[src/rtl/dsp_pkg.sv]
// Shared encodings and sizing for the DSP multiply / MAC coprocessor.
package dsp_pkg;

   localparam int DSP_WIDTH = 32;

   function automatic int dsp_cnt_w(input int width);
      return $clog2(width);
   endfunction

   localparam int DSP_CNT_W = dsp_cnt_w(DSP_WIDTH);

   typedef enum logic [1:0] {
      DSP_MUL    = 2'b00,
      DSP_MULH   = 2'b01,
      DSP_MAC    = 2'b10,
      DSP_CLRACC = 2'b11
   } dsp_op_e;

   typedef enum logic [1:0] {
      S_IDLE = 2'b00,
      S_CALC = 2'b01,
      S_FIX  = 2'b10,
      S_DONE = 2'b11
   } dsp_state_e;

endpackage

[src/rtl/dsp_seq_mult.sv]
// Unsigned radix-2 shift-add multiplier: one multiplier bit retired per step.
module dsp_seq_mult
   import dsp_pkg::*;
#(
   parameter int WIDTH = DSP_WIDTH
) (
   input  logic                 clk,
   input  logic                 reset,
   input  logic                 load,
   input  logic [WIDTH-1:0]     mcand,
   input  logic [WIDTH-1:0]     mplier,
   input  logic                 step,
   output logic [2*WIDTH-1:0]   product
);

   logic [2*WIDTH-1:0] mcand_q;
   logic [2*WIDTH-1:0] product_q;
   logic [WIDTH-1:0]   mplier_q;

   always_ff @(posedge clk or posedge reset) begin
      if (reset) begin
         mcand_q   <= '0;
         mplier_q  <= '0;
         product_q <= '0;
      end else if (load) begin
         mcand_q   <= {{WIDTH{1'b0}}, mcand};
         mplier_q  <= mplier;
         product_q <= '0;
      end else if (step) begin
         if (mplier_q[0]) begin
            product_q <= product_q + mcand_q;
         end
         mcand_q  <= mcand_q << 1;
         mplier_q <= mplier_q >> 1;
      end
   end

   assign product = product_q;

endmodule

[src/rtl/dsp_mac_coproc.sv]
// Sequential signed MUL / MULH / MAC / CLRACC coprocessor with a one-cycle write-back pulse.
// Outputs are registered from the FSM state, so they trail the state register by one cycle.
module dsp_mac_coproc
   import dsp_pkg::*;
#(
   parameter int WIDTH      = DSP_WIDTH,
   parameter int REG_ADDR_W = 5
) (
   input  logic                  clk,
   input  logic                  reset,
   input  logic                  start,
   input  logic [1:0]            op,
   input  logic [WIDTH-1:0]      rs1_data,
   input  logic [WIDTH-1:0]      rs2_data,
   input  logic [REG_ADDR_W-1:0] rd,
   output logic                  busy,
   output logic                  done,
   output logic                  wb_we,
   output logic [REG_ADDR_W-1:0] wb_rd,
   output logic [WIDTH-1:0]      wb_data,
   output logic                  drop
);

   localparam int CNT_W = dsp_cnt_w(WIDTH);
   localparam int PW    = 2 * WIDTH;

   dsp_state_e            state_q;
   dsp_op_e               op_q;
   logic [REG_ADDR_W-1:0] rd_q;
   logic                  sign_q;
   logic [CNT_W-1:0]      cnt_q;
   logic [PW-1:0]         acc_q;
   logic [PW-1:0]         prod_q;
   logic                  busy_q;
   logic                  done_q;
   logic                  wb_we_q;
   logic                  drop_q;
   logic [REG_ADDR_W-1:0] wb_rd_q;
   logic [WIDTH-1:0]      wb_data_q;

   logic                  accept;
   logic                  mult_load;
   logic [WIDTH-1:0]      mag_a;
   logic [WIDTH-1:0]      mag_b;
   logic [PW-1:0]         mag_prod;
   logic [PW-1:0]         prod_d;
   logic [PW-1:0]         acc_d;
   logic [WIDTH-1:0]      wb_data_d;

   // busy_q still high in the done-output cycle, so a start there is dropped.
   assign accept    = start && (state_q == S_IDLE) && !busy_q;
   assign mult_load = accept && (op != DSP_CLRACC);
   assign mag_a     = rs1_data[WIDTH-1] ? -rs1_data : rs1_data;
   assign mag_b     = rs2_data[WIDTH-1] ? -rs2_data : rs2_data;
   assign prod_d    = sign_q ? -mag_prod : mag_prod;
   assign acc_d     = acc_q + prod_d;

   dsp_seq_mult #(.WIDTH(WIDTH)) u_mult (
      .clk     (clk),
      .reset   (reset),
      .load    (mult_load),
      .mcand   (mag_a),
      .mplier  (mag_b),
      .step    (state_q == S_CALC),
      .product (mag_prod)
   );

   always_comb begin
      wb_data_d = '0;
      case (op_q)
         DSP_MUL:  wb_data_d = prod_q[WIDTH-1:0];
         DSP_MULH: wb_data_d = prod_q[PW-1:WIDTH];
         DSP_MAC:  wb_data_d = acc_q[WIDTH-1:0];
         default:  wb_data_d = '0;
      endcase
   end

   always_ff @(posedge clk or posedge reset) begin
      if (reset) begin
         state_q   <= S_IDLE;
         op_q      <= DSP_MUL;
         rd_q      <= '0;
         sign_q    <= 1'b0;
         cnt_q     <= '0;
         acc_q     <= '0;
         prod_q    <= '0;
         busy_q    <= 1'b0;
         done_q    <= 1'b0;
         wb_we_q   <= 1'b0;
         drop_q    <= 1'b0;
         wb_rd_q   <= '0;
         wb_data_q <= '0;
      end else begin
         done_q  <= 1'b0;
         wb_we_q <= 1'b0;
         drop_q  <= start && !accept;
         busy_q  <= (state_q != S_IDLE);
         case (state_q)
            S_IDLE: begin
               if (accept) begin
                  op_q    <= dsp_op_e'(op);
                  rd_q    <= rd;
                  sign_q  <= rs1_data[WIDTH-1] ^ rs2_data[WIDTH-1];
                  cnt_q   <= CNT_W'(WIDTH - 1);
                  state_q <= (op == DSP_CLRACC) ? S_DONE : S_CALC;
               end
            end
            S_CALC: begin
               if (cnt_q == '0) begin
                  state_q <= S_FIX;
               end else begin
                  cnt_q <= cnt_q - CNT_W'(1);
               end
            end
            S_FIX: begin
               prod_q <= prod_d;
               if (op_q == DSP_MAC) begin
                  acc_q <= acc_d;
               end
               state_q <= S_DONE;
            end
            S_DONE: begin
               done_q    <= 1'b1;
               wb_we_q   <= (op_q != DSP_CLRACC) && (rd_q != '0);
               wb_rd_q   <= rd_q;
               wb_data_q <= wb_data_d;
               if (op_q == DSP_CLRACC) begin
                  acc_q <= '0;
               end
               state_q <= S_IDLE;
            end
            default: state_q <= S_IDLE;
         endcase
      end
   end

   assign busy    = busy_q;
   assign done    = done_q;
   assign wb_we   = wb_we_q;
   assign wb_rd   = wb_rd_q;
   assign wb_data = wb_data_q;
   assign drop    = drop_q;

endmodule

[config.mk]
export PLATFORM = asap7
export DESIGN_NAME = dsp_mac_coproc
export DESIGN_NICKNAME = d
export VERILOG_FILES = /design/src/rtl/dsp_pkg.sv /design/src/rtl/dsp_seq_mult.sv /design/src/rtl/dsp_mac_coproc.sv
export SDC_FILE = /design/constraint.sdc
export NUM_CORES = 1
export LEC_CHECK = 0
export BUFFER_PORTS_ARGS = -buffer_cell BUFx2_ASAP7_75t_R
export CORE_UTILIZATION = 34
export CORNER = BC
export CTS_CLUSTER_DIAMETER = 25
export DETAILED_ROUTE_END_ITERATION = 6
export SYNTH_ARGS = -nofsm -noshare
export SYNTH_HDL_FRONTEND = slang
export SYNTH_HIERARCHICAL = 1
export SYNTH_MINIMUM_KEEP_SIZE = 0
export SYNTH_SLANG_ARGS = --single-unit
[constraint.sdc]
# times in ps, capacitances in fF
create_clock -name clk -period 850 [get_ports clk]
set_clock_uncertainty 5 [all_clocks]
set_input_delay 42.5 -clock clk [delete_from_list [all_inputs] [get_ports clk]]
set_output_delay 42.5 -clock clk [all_outputs]
set_load 10 [all_outputs]
==> results.md, run 1 <==
- Status: completed
- Setup crit start kind: register
- Core ar.: ~1300 sq um
- Hold_ws: approximately 3.6 ps
- Critical path class: reg2reg
- Reg2reg setup slack: ~310 ps
- Worst skew pair latency: 73 ps
- Port Buffers: 114
- First-pass GRT wire length: 15.9 mm
- Worst setup startpoint: u_mult/product[3]
- Post-synth ARST share: 100%
- FF-to-FF End: prod_q[60]
- First-pass iteration count of the detailed router: 5
- Avg WL per Cell: 2.61 microns
- Final instance area: roughly 460 sq um
- Unrepaired setup endpoints after global routing: false
- Synthesized flop and latch total: 312
- Total grt overflow: 0
- Worst r2r src: u_mult/product[3]
- Largest cells by area after synthesis: DFFASRHQNx1, XNOR2x2, NAND2x1
- Routability cong.: 0.604
- CP Capture Point: prod_q[60]
- Antenna viol nets, final: 0
- Drt drc: 0
- Root buf cell: BUFx8
- Area growth from synthesis to layout: 7.44%
- Die footprint: 1410 sq um
- CTS tree: done
- WP data arrival: 593 ps
- Post-CTS Resized: 0
- Yosys Warn Count: 33
- Via density: 8.03
- Seq/Total Area, Yosys: 27.5%
- Worst slew margin: 13.3%
- FP Rows: 131
- Power Density: about 15000 nW/um^2
- Tot GR Track Use: under 10%
- Max Fclk: between 1500 and 2000 MHz
- Post-synthesis cell area: between 400 and 500 sq um
- Synth unique cells: 52
- Worst Reg-to-Reg Cells: 12
- Pre-CTS WS: between 300 and 400 ps
- CTS Buffer Depth: 3
- Minimum clock period: 544 ps
- Final cycle utilization of the critical path: 64.0%
- Chip width: 37.6 microns
- Dominant cell type by area after synthesis: DFFASRHQNx1
- Syn Area/Cell: around 0.13 sq um
- Routed vias: about 33000
- Most instantiated cells after synthesis: INVx1, NAND2x1, DFFASRHQNx1
- Max_cap viols: 0
- Fin. Hold Viols: 0
- Initial Utilization: 34.3%
- HP Class: in2async
- Maximum ir drop on the vdd rail: 4040 uV
- Total power draw: approximately 6.9 mW
- Critical Path RT: 898 ps
- Top-count cell post-synth: INVx1
- Pin count of the biggest net entering global routing: roughly 120
- Placed cell area: between 400 and 500 sq um
- FILL cells: 6267
- Antenna cell count: 0
- Post-Syn Instances: about 3400
- Setup TNS: 0 ps
- Layout Nets: 3802
- Vias in the first global route: 27900
- Area of the multi-input gates: between 200 and 300 sq um
- Die H: 37.6 microns
- Final count of pins violating max slew: 0
- Final Worst Setup Slack: 306 ps
- Main synth FF type: DFFASRHQNx1
- Clock sinks: 312
- Post-detail-place hpwl: approximately 8 mm
- H-Tree Depth: 1
- Register area: 118 sq um
- Worst-margin pin slew: roughly 280 ps
- Clk pin slew, worst setup/hold paths: 13 ps
- Share of layout cells above drive strength 1: 36.2%
- TritonCTS Buffers: 20
- Initial DRC Count: between 700 and 800
- Worst-path fanout max: 23
- I/O pin cnt: 115
- Critical Path Sink Type: register
- Total length of routed wires: 10.6 mm
- Endpoints failing setup: 0
- Leakage: 266 nW
- Post-synth top area share: a little over a quarter
[flip-flops by register name, indices dropped and copies added (netlist names), 5 cells and up]
register         flops
prod_q              64
rd_q                 5
cnt_q                5
u_mult/mcand_q      64
u_mult/mplier_q     32
wb_data             32
u_mult/product      64
acc_q               32
wb_rd                5
[logic make-up (layout without fill, tap and decap cells)]
family / count (synthesis) / after routing / share of synthesized area (%)
flip-flops: 312 / 312 / 27.5
XOR/XNOR: 317 / 317 / 11.8
AO/OA/AOI/OAI: 992 / 992 / 26.9
other: 2 / 312 / 0.0203
AND/OR/NAND/NOR: 1137 / 1137 / 24.4
buffers and inverters: 584 / 622 / 7.92
adder cells (fa/ha/maj): 47 / 47 / 1.47
[worst min-delay path by stage]
stage / from / end / slack (ps)
6_report: reset / u_mult/mcand_q[2] / 4
5_1_grt: reset / u_mult/mcand_q[2] / 2
4_1_cts: rs1_data[14] / u_mult/mcand_q[14] / 0.05
3_5_place_dp: state_q[0] / busy / 35
3_3_place_gp: state_q[0] / busy / 34
2_1_floorplan: prod_q[40] / prod_q[40] / 33
[cell type report]
class	count	area share, %
clock inverter	9	0.347
tap	328	2.07
timing repair buffer	261	4.25
inverter	326	3.11
tie	312	2.95
sequential	312	25.6
multi-input combinational	2493	60.1
clock buffer	26	1.57
[cells in the final DEF (no fill, tap or decap), types with 135 or more instances in the layout]
cell type      n
DFFASRHQNx1  312
BUFx2        246
NAND2x1      317
XNOR2x2      207
AO21x1       215
TIEHIx1      312
OA211x2      183
AND2x2       149
AND3x1       135
OA21x2       211
INVx1        320
[per-layer routing]
layer / GRT usage, % / wire, microns
M2: 22.9 / 4570
M3: 17.6 / 5160
M4: 1.42 / 784
M5: 0.749 / 122
M6: 0 / 0
M7: 0 / 0
[timing repair]
action | 4_1_cts | 5_1_grt
hold buffers | 131 | 0
endpoints found under the setup margin | 0 | 0
hold endpoints to repair | 78 | 0
setup buffers | 0 | 0
[through the flow]
stage,utilization [%],std cells
CTS,36.8,4066
floorplan,-,3701
global route,36.8,4067
global placement,35.3,3900
detailed placement,35.3,3900
finish,36.8,4067
[worst max-delay path, cell delays in order, from the launching register on]
cell	delay (ps)
DFFASRHQNx1	69
INVx1	36
OR4x1	77
OR5x1	71
OR3x1	31
OR5x1	43
OR3x1	38
OR4x1	41
OR2x2	24
OA21x2	19
AO21x1	18
XOR2x2	24
AO21x1	13
[where the power goes]
part           internal [mW]  switching (mW)  total (mW)  leakage (nW)
Combinational           2.42            2.57        5.00           221
Clock                  0.249           0.226       0.476          8.03
Sequential             0.972           0.419        1.39          37.1
No activity file was read; power rests on OpenSTA's default activity.
==> run 2: changes to the inputs <==
==> constraint.sdc (replaced) <==
# times in ps, capacitances in fF
create_clock -name clk -period 458 [get_ports clk]
set_clock_uncertainty 5 [all_clocks]
set_input_delay 22.9 -clock clk [delete_from_list [all_inputs] [get_ports clk]]
set_output_delay 22.9 -clock clk [all_outputs]
set_load 10 [all_outputs]
==> results.md, run 2 (same netlist as run 1, synthesis figures left out) <==
- Antenna viol nets, final: 0 (unchanged)
- Die footprint: 1410 sq um (unchanged)
- Routed vias: 33200 (+1.7%)
- CP Cell Sequence: INVx1, OR4x1, OR5x1, OR3x1, OR5x1, OR3x1, OR4x1, OR2x2, OA21x2, AO21x1, XOR2x2, AO21x1
- M3 WL: 5.13 mm (-0.52%)
- Die H: 37.6 microns (unchanged)
- Max Fclk: 2280 MHz (+24%)
- Status: completed
- Setup crit start kind: register
- Clk pin slew, worst setup/hold paths: 16 ps (+3 ps)
- Worst skew pair latency: 74 ps (about the same)
- TritonCTS Buffers: 21 (+5.0%)
- Hold_ws: 8.83 ps (+5.25 ps)
- Setup TNS: 0 ps (unchanged)
- Critical path class: reg2reg
- Initial Utilization: 34.3% (unchanged)
- Endpoints failing setup: 0 (unchanged)
- Fin. Hold Viols: 0 (unchanged)
- Core ar.: 1260 sq um (unchanged)
- Root buf cell: BUFx8
- Critical Path Sink Type: register
- Antenna cell count: 0 (unchanged)
- Worst slew margin: 33.1% (+20 points)
- Reg2reg setup slack: 19 ps (-287 ps)
- Minimum clock period: 439 ps (-105 ps)
- Leakage: 278 nW (+4.4%)
- Routability cong.: 0.625 (+3.4%)
- Avg WL per Cell: 2.53 microns (-3.2%)
- Final cycle utilization of the critical path: 95.8% (+32 points)
- Via density: 7.79 (-3.1%)
- Port Buffers: 114 (unchanged)
- Final count of pins violating max slew: 0 (unchanged)
- M2 WL: 4.60 mm (+0.66%)
- Power Density: 27100 nW/um^2 (+83%)
- I/O pin cnt: 115 (unchanged)
- CTS tree: done
- Critical Path RT: 508 ps (-391 ps)
- CP Capture Point: prod_q[60]
- Initial DRC Count: 759 (-4.0%)
- First-pass iteration count of the detailed router: 4 (-1)
- First-pass GRT wire length: 16.3 mm (+2.3%)
- CTS Buffer Depth: 3 (unchanged)
- CP max stage cell: OR5x1
- H-Tree Depth: 1 (unchanged)
- Layout Nets: 3999 (+5.2%)
- CP peak stage delay: 63 ps (-14 ps)
- Total grt overflow: 0 (unchanged)
- Pin count of the biggest net entering global routing: 96 (-21%)
- Area growth from synthesis to layout: 10.9%
- Max_cap viols: 0 (unchanged)
- Register area: 118 sq um (unchanged)
- Placed cell area: 450 sq um (+1.3%)
- M4 routed WL: 871 microns (+11%)
- Final instance area: 477 sq um (+3.2%)
- Commonest non-fill, non-tap cell in the layout: BUFx2
- HP Class: in2reg
- FP Rows: 131 (unchanged)
- Worst-margin pin slew: 214 ps (-63.2 ps)
- Vias in the first global route: 28600 (+2.5%)
- Post-detail-place hpwl: 8.19 mm (+2.0%)
- FILL cells: 6177 (-1.4%)
- Area of the multi-input gates: 278 sq um (unchanged)
- Drt drc: 0 (unchanged)
- Worst setup startpoint: u_mult/product[1]
- Maximum ir drop on the vdd rail: 6140 uV (+52%)
- Most frequent cells in the layout: BUFx2, INVx1, NAND2x1, DFFASRHQNx1, TIEHIx1
- Worst Reg-to-Reg Cells: 12 (unchanged)
- Worst r2r src: u_mult/product[1]
- Total power draw: 12.9 mW (+88%)
- WP data arrival: 488 ps (-104 ps)
- Share of layout cells above drive strength 1: 39.4% (+3.2 points)
- Unrepaired setup endpoints after global routing: false
- Final Worst Setup Slack: 19.3 ps (-287 ps)
- Tot GR Track Use: 8.97% (+0.19 points)
- Total length of routed wires: 10.8 mm (+1.5%)
- Worst-path fanout max: 10 (-57%)
- Pre-CTS WS: 20.0 ps (-303 ps)
- Clock sinks: 312 (unchanged)
- Chip width: 37.6 microns (unchanged)
- FF-to-FF End: prod_q[60]
[run 2: cell count changes in the layout (fill, tap and decap cells not counted)]
| cell | delta |
|---|---|
| INVx3 | +2 |
| INVx4 | -1 |
| BUFx8 | +2 |
| CKINVDCx8 | -1 |
| CKINVDCx6p67 | -2 |
| BUFx16f | -1 |
| BUFx3 | +55 |
| BUFx6f | +8 |
| BUFx2 | +136 |
[run 2: what timing repair did]
| action | CTS | global route |
|---|---|---|
| hold endpoints to repair | 169 | 0 |
| setup buffers | 0 | 0 |
| resized for setup | 0 | 0 |
| hold buffers | 265 | 0 |
[run 2: worst min-delay path by stage]
stage,startpoint,cells after the start,slack [ps],endpoint
after floorplan,start,1,20,drop
after CTS,rs2_data[16],6,0.6,u_mult/mplier_q[16]
after global routing,rs2_data[13],6,3,u_mult/mplier_q[13]
after detailed placement,rd[1],2,34,rd_q[1]
after global placement,rd[1],2,34,rd_q[1]
final,rs2_data[13],6,9,u_mult/mplier_q[13]
[run 2: final cells by class]
class                      instances  area share (%)
clock buffer                      30            1.62
clock inverter                     7           0.134
inverter                         326            3.01
multi-input combinational       2493            58.2
sequential                       312            24.8
tap                              328            2.00
tie                              312            2.86
timing repair buffer             457            7.35
[run 2: per-stage QoR]
| stage | utilization, % | cells |
|---|---|---|
| 3_3_place_gp | 35.8 | 3963 |
| 3_5_place_dp | 35.8 | 3963 |
| 5_1_grt | 38.0 | 4265 |
| 4_1_cts | 38.0 | 4265 |
| 6_report | 38.0 | 4265 |
| 2_1_floorplan | - | 3701 |
[run 2: per-layer routing]
metal | global-route usage [%] | part of all wire, % | up-vias
M3 | 17.7 | 48 | 1710
M6 | 0 | 0 | 0
M1 | - | - | 12500
M2 | 23.4 | 43 | 18900
M4 | 1.37 | 8.1 | 111
M5 | 1.14 | 1.8 | 0
M7 | 0 | 0 | -
[run 2: worst max-delay path: cells and delay by family (launching register included)]
kind	cells	cell delay, ps
flip-flops	1	53
AND/OR/NAND/NOR	7	270
buffers and inverters	1	12
AO/OA/AOI/OAI	3	49
XOR/XNOR	1	24
[run 2: power by group]
group	switching (mW)	total (mW)	internal (mW)	leakage, nW
registers	0.701	2.50	1.80	37.1
logic	4.90	9.55	4.65	233
clock network	0.406	0.886	0.481	8.09
==> run 3: changes to the inputs <==
--- a/config.mk
+++ b/config.mk
@@ -8,8 +8,9 @@
 export BUFFER_PORTS_ARGS = -buffer_cell BUFx2_ASAP7_75t_R
 export CORE_UTILIZATION = 34
 export CORNER = BC
-export CTS_CLUSTER_DIAMETER = 25
 export DETAILED_ROUTE_END_ITERATION = 6
+export GPL_ROUTABILITY_DRIVEN = 0
+export MAX_ROUTING_LAYER = M5
 export SYNTH_ARGS = -nofsm -noshare
 export SYNTH_HDL_FRONTEND = slang
 export SYNTH_HIERARCHICAL = 1
==> results.md, run 3 (same netlist as run 1, synthesis figures left out) <==
- Drt drc: 0 (unchanged)
- Commonest non-fill, non-tap cell in the layout: BUFx2
- Worst skew pair latency: 76 ps (+2 ps)
- Worst path bufs/invs: 1 (unchanged)
- WP data arrival: 490 ps (about the same)
- TritonCTS Buffers: 21 (unchanged)
- Minimum clock period: 441 ps (+2.46 ps)
- Avg WL per Cell: 2.53 microns (about the same)
- First-pass GRT wire length: 16.2 mm (-0.57%)
- I/O pin cnt: 115 (unchanged)
- Hold_ws: -2.92 ps (-11.8 ps)
- Fin. Hold Viols: 4 (+4)
- Setup TNS: 0 ps (unchanged)
- Area growth from synthesis to layout: 10.7%
- CP Cell Sequence: INVx1, OR4x1, OR5x1, OR3x1, OR5x1, OR3x1, OR4x1, OR2x2, OA21x2, AO21x1, XOR2x2, AO21x1
- Antenna cell count: 0 (unchanged)
- Unrepaired setup endpoints after global routing: false
- Root buf cell: BUFx8
- Critical path's top delay family: simple AND/OR/NAND/NOR gates
- Total grt overflow: 0 (unchanged)
- Routed vias: 33400 (+0.56%)
- Endpoints failing setup: 0 (unchanged)
- Layout Nets: 3988 (-0.28%)
- Antenna viol nets, final: 0 (unchanged)
- Pin count of the biggest net entering global routing: 128 (+33%)
- Share of layout cells above drive strength 1: 39.2% (-0.20 points)
- Initial Utilization: 34.3% (unchanged)
- Most frequent cells in the layout: BUFx2, INVx1, NAND2x1, DFFASRHQNx1, TIEHIx1
- Post-detail-place hpwl: 8.18 mm (-0.15%)
- Vias in the first global route: 28500 (-0.31%)
- Placed Cells: 3961 (-0.050%)
- Power Density: 27100 nW/um^2 (-0.15%)
- Final core occ: 37.9% (-0.075 points)
- Pre-CTS WS: 21.5 ps (+1.50 ps)
- Final count of pins violating max slew: 0 (unchanged)
- Core ar.: 1260 sq um (unchanged)
- CP peak stage delay: 61 ps (-2 ps)
- GRT M2 Usage: 23.1% (-0.34 points)
- M3 usage: 17.9% (+0.17 points)
- Initial DRC Count: 839 (+11%)
- Setup crit start kind: register
- M4 GRT Util: 1.48% (+0.10 points)
- H-Tree Depth: 1 (unchanged)
- CTS tree: done
- Chip width: 37.6 microns (unchanged)
- Leakage: 277 nW (-0.41%)
- FP Rows: 131 (unchanged)
- Clock sinks: 312 (unchanged)
- Die H: 37.6 microns (unchanged)
- Maximum ir drop on the vdd rail: 5860 uV (-4.5%)
- Worst-path fanout max: 10 (unchanged)
- Total length of routed wires: 10.8 mm (-0.22%)
- Worst slew margin: 30.3% (-2.8 points)
- Tot GR Track Use: 11.6% (+2.6 points)
- First-pass iteration count of the detailed router: 4 (unchanged)
- Clk pin slew, worst setup/hold paths: 20 ps (+4 ps)
- Non-filler cells, final: 4252 (-0.30%)
- Critical path class: reg2reg
- Status: complete, but fails checks
- Most crowded layer after global routing: M2
- Die footprint: 1410 sq um (unchanged)
- Final Worst Setup Slack: 16.9 ps (-2.46 ps)
- Critical Path RT: 506 ps (about the same)
- CTS Buffer Depth: 3 (unchanged)
- Via density: 7.85 (+0.86%)
- Final cycle utilization of the critical path: 96.3% (+0.54 points)
- Max Fclk: 2270 MHz (-0.56%)
- HP Class: in2async
- Max_cap viols: 0 (unchanged)
- Critical Path Sink Type: register
- Port Buffers: 114 (unchanged)
- Post-CTS setup buffer count: 0 (unchanged)
- Worst-margin pin slew: 223 ps (+8.92 ps)
- CP max stage cell: OR5x1
- Failing checks: hold timing
[run 3: changes by cell type in the layout (fill, tap and decap cells not counted), sizes merged]
| cell | previous run | this run |
|---|---|---|
| CKINVDC | 0 | 2 |
| BUF | 487 | 470 |
| INV | 333 | 335 |
[run 3: layer usage]
layer  vias to the layer above  routed length (microns)  part of all wire, %
M7                           -                        0                    0
M6                           0                        0                    0
M5                           0                      164                  1.5
M4                         124                      842                  7.8
M3                        1648                     5180                   48
M2                       19100                     4580                   43
M1                       12500                        -                    -
[run 3: repair_timing]
item	CTS	global route
resized for setup	0	0
hold buffers	256	0
endpoints found under the hold margin	173	0
[run 3: final timing paths]
check	startpoint	to	slack, ps	cells after the start
max	u_mult/product[2]	prod_q[60]	17	12
min	reset	wb_data[2]	-3	5
max reg2reg	u_mult/product[2]	prod_q[60]	17	12
min reg2reg	prod_q[5]	prod_q[5]	35	1
max in group asynchronous	reset	prod_q[53]	298	6
min in group clk	op[1]	op_q[1]	4	5
[run 3: area by class of cell]
cell class,instances,area (sq um)
multi-input cells,2493,278
well taps,328,9.56
repair buffers,446,34.1
flip-flops and latches,312,118
fillers,6166,780
tie cells,312,13.6
clock inverters,11,1.50
inverters,326,14.4
clock buffers,24,6.94
[run 3: tightest hold or removal path, stage by stage]
cell,delay (ps)
BUFx2,10
BUFx2,12
BUFx2,12
BUFx2,16
INVx3,36
[run 3: power breakdown]
group          leakage [nW]  internal [mW]  switching [mW]  total [mW]
registers              37.1           1.80           0.721        2.52
clock network          7.78          0.446           0.416       0.862
logic                   232           4.63            4.87        9.50
[run 3: through the flow]
step / cell area, sq um / hold slack (ps) / power, mW
after CTS: 476 / 0.0751 / 12.8
after floorplan: 444 / 20.2 / 10.9
after detailed placement: 449 / 34.3 / 11.8
final: 476 / -2.92 / 12.9
after global placement: 449 / 34.4 / 11.8
after global routing: 476 / 1.68 / 13.3
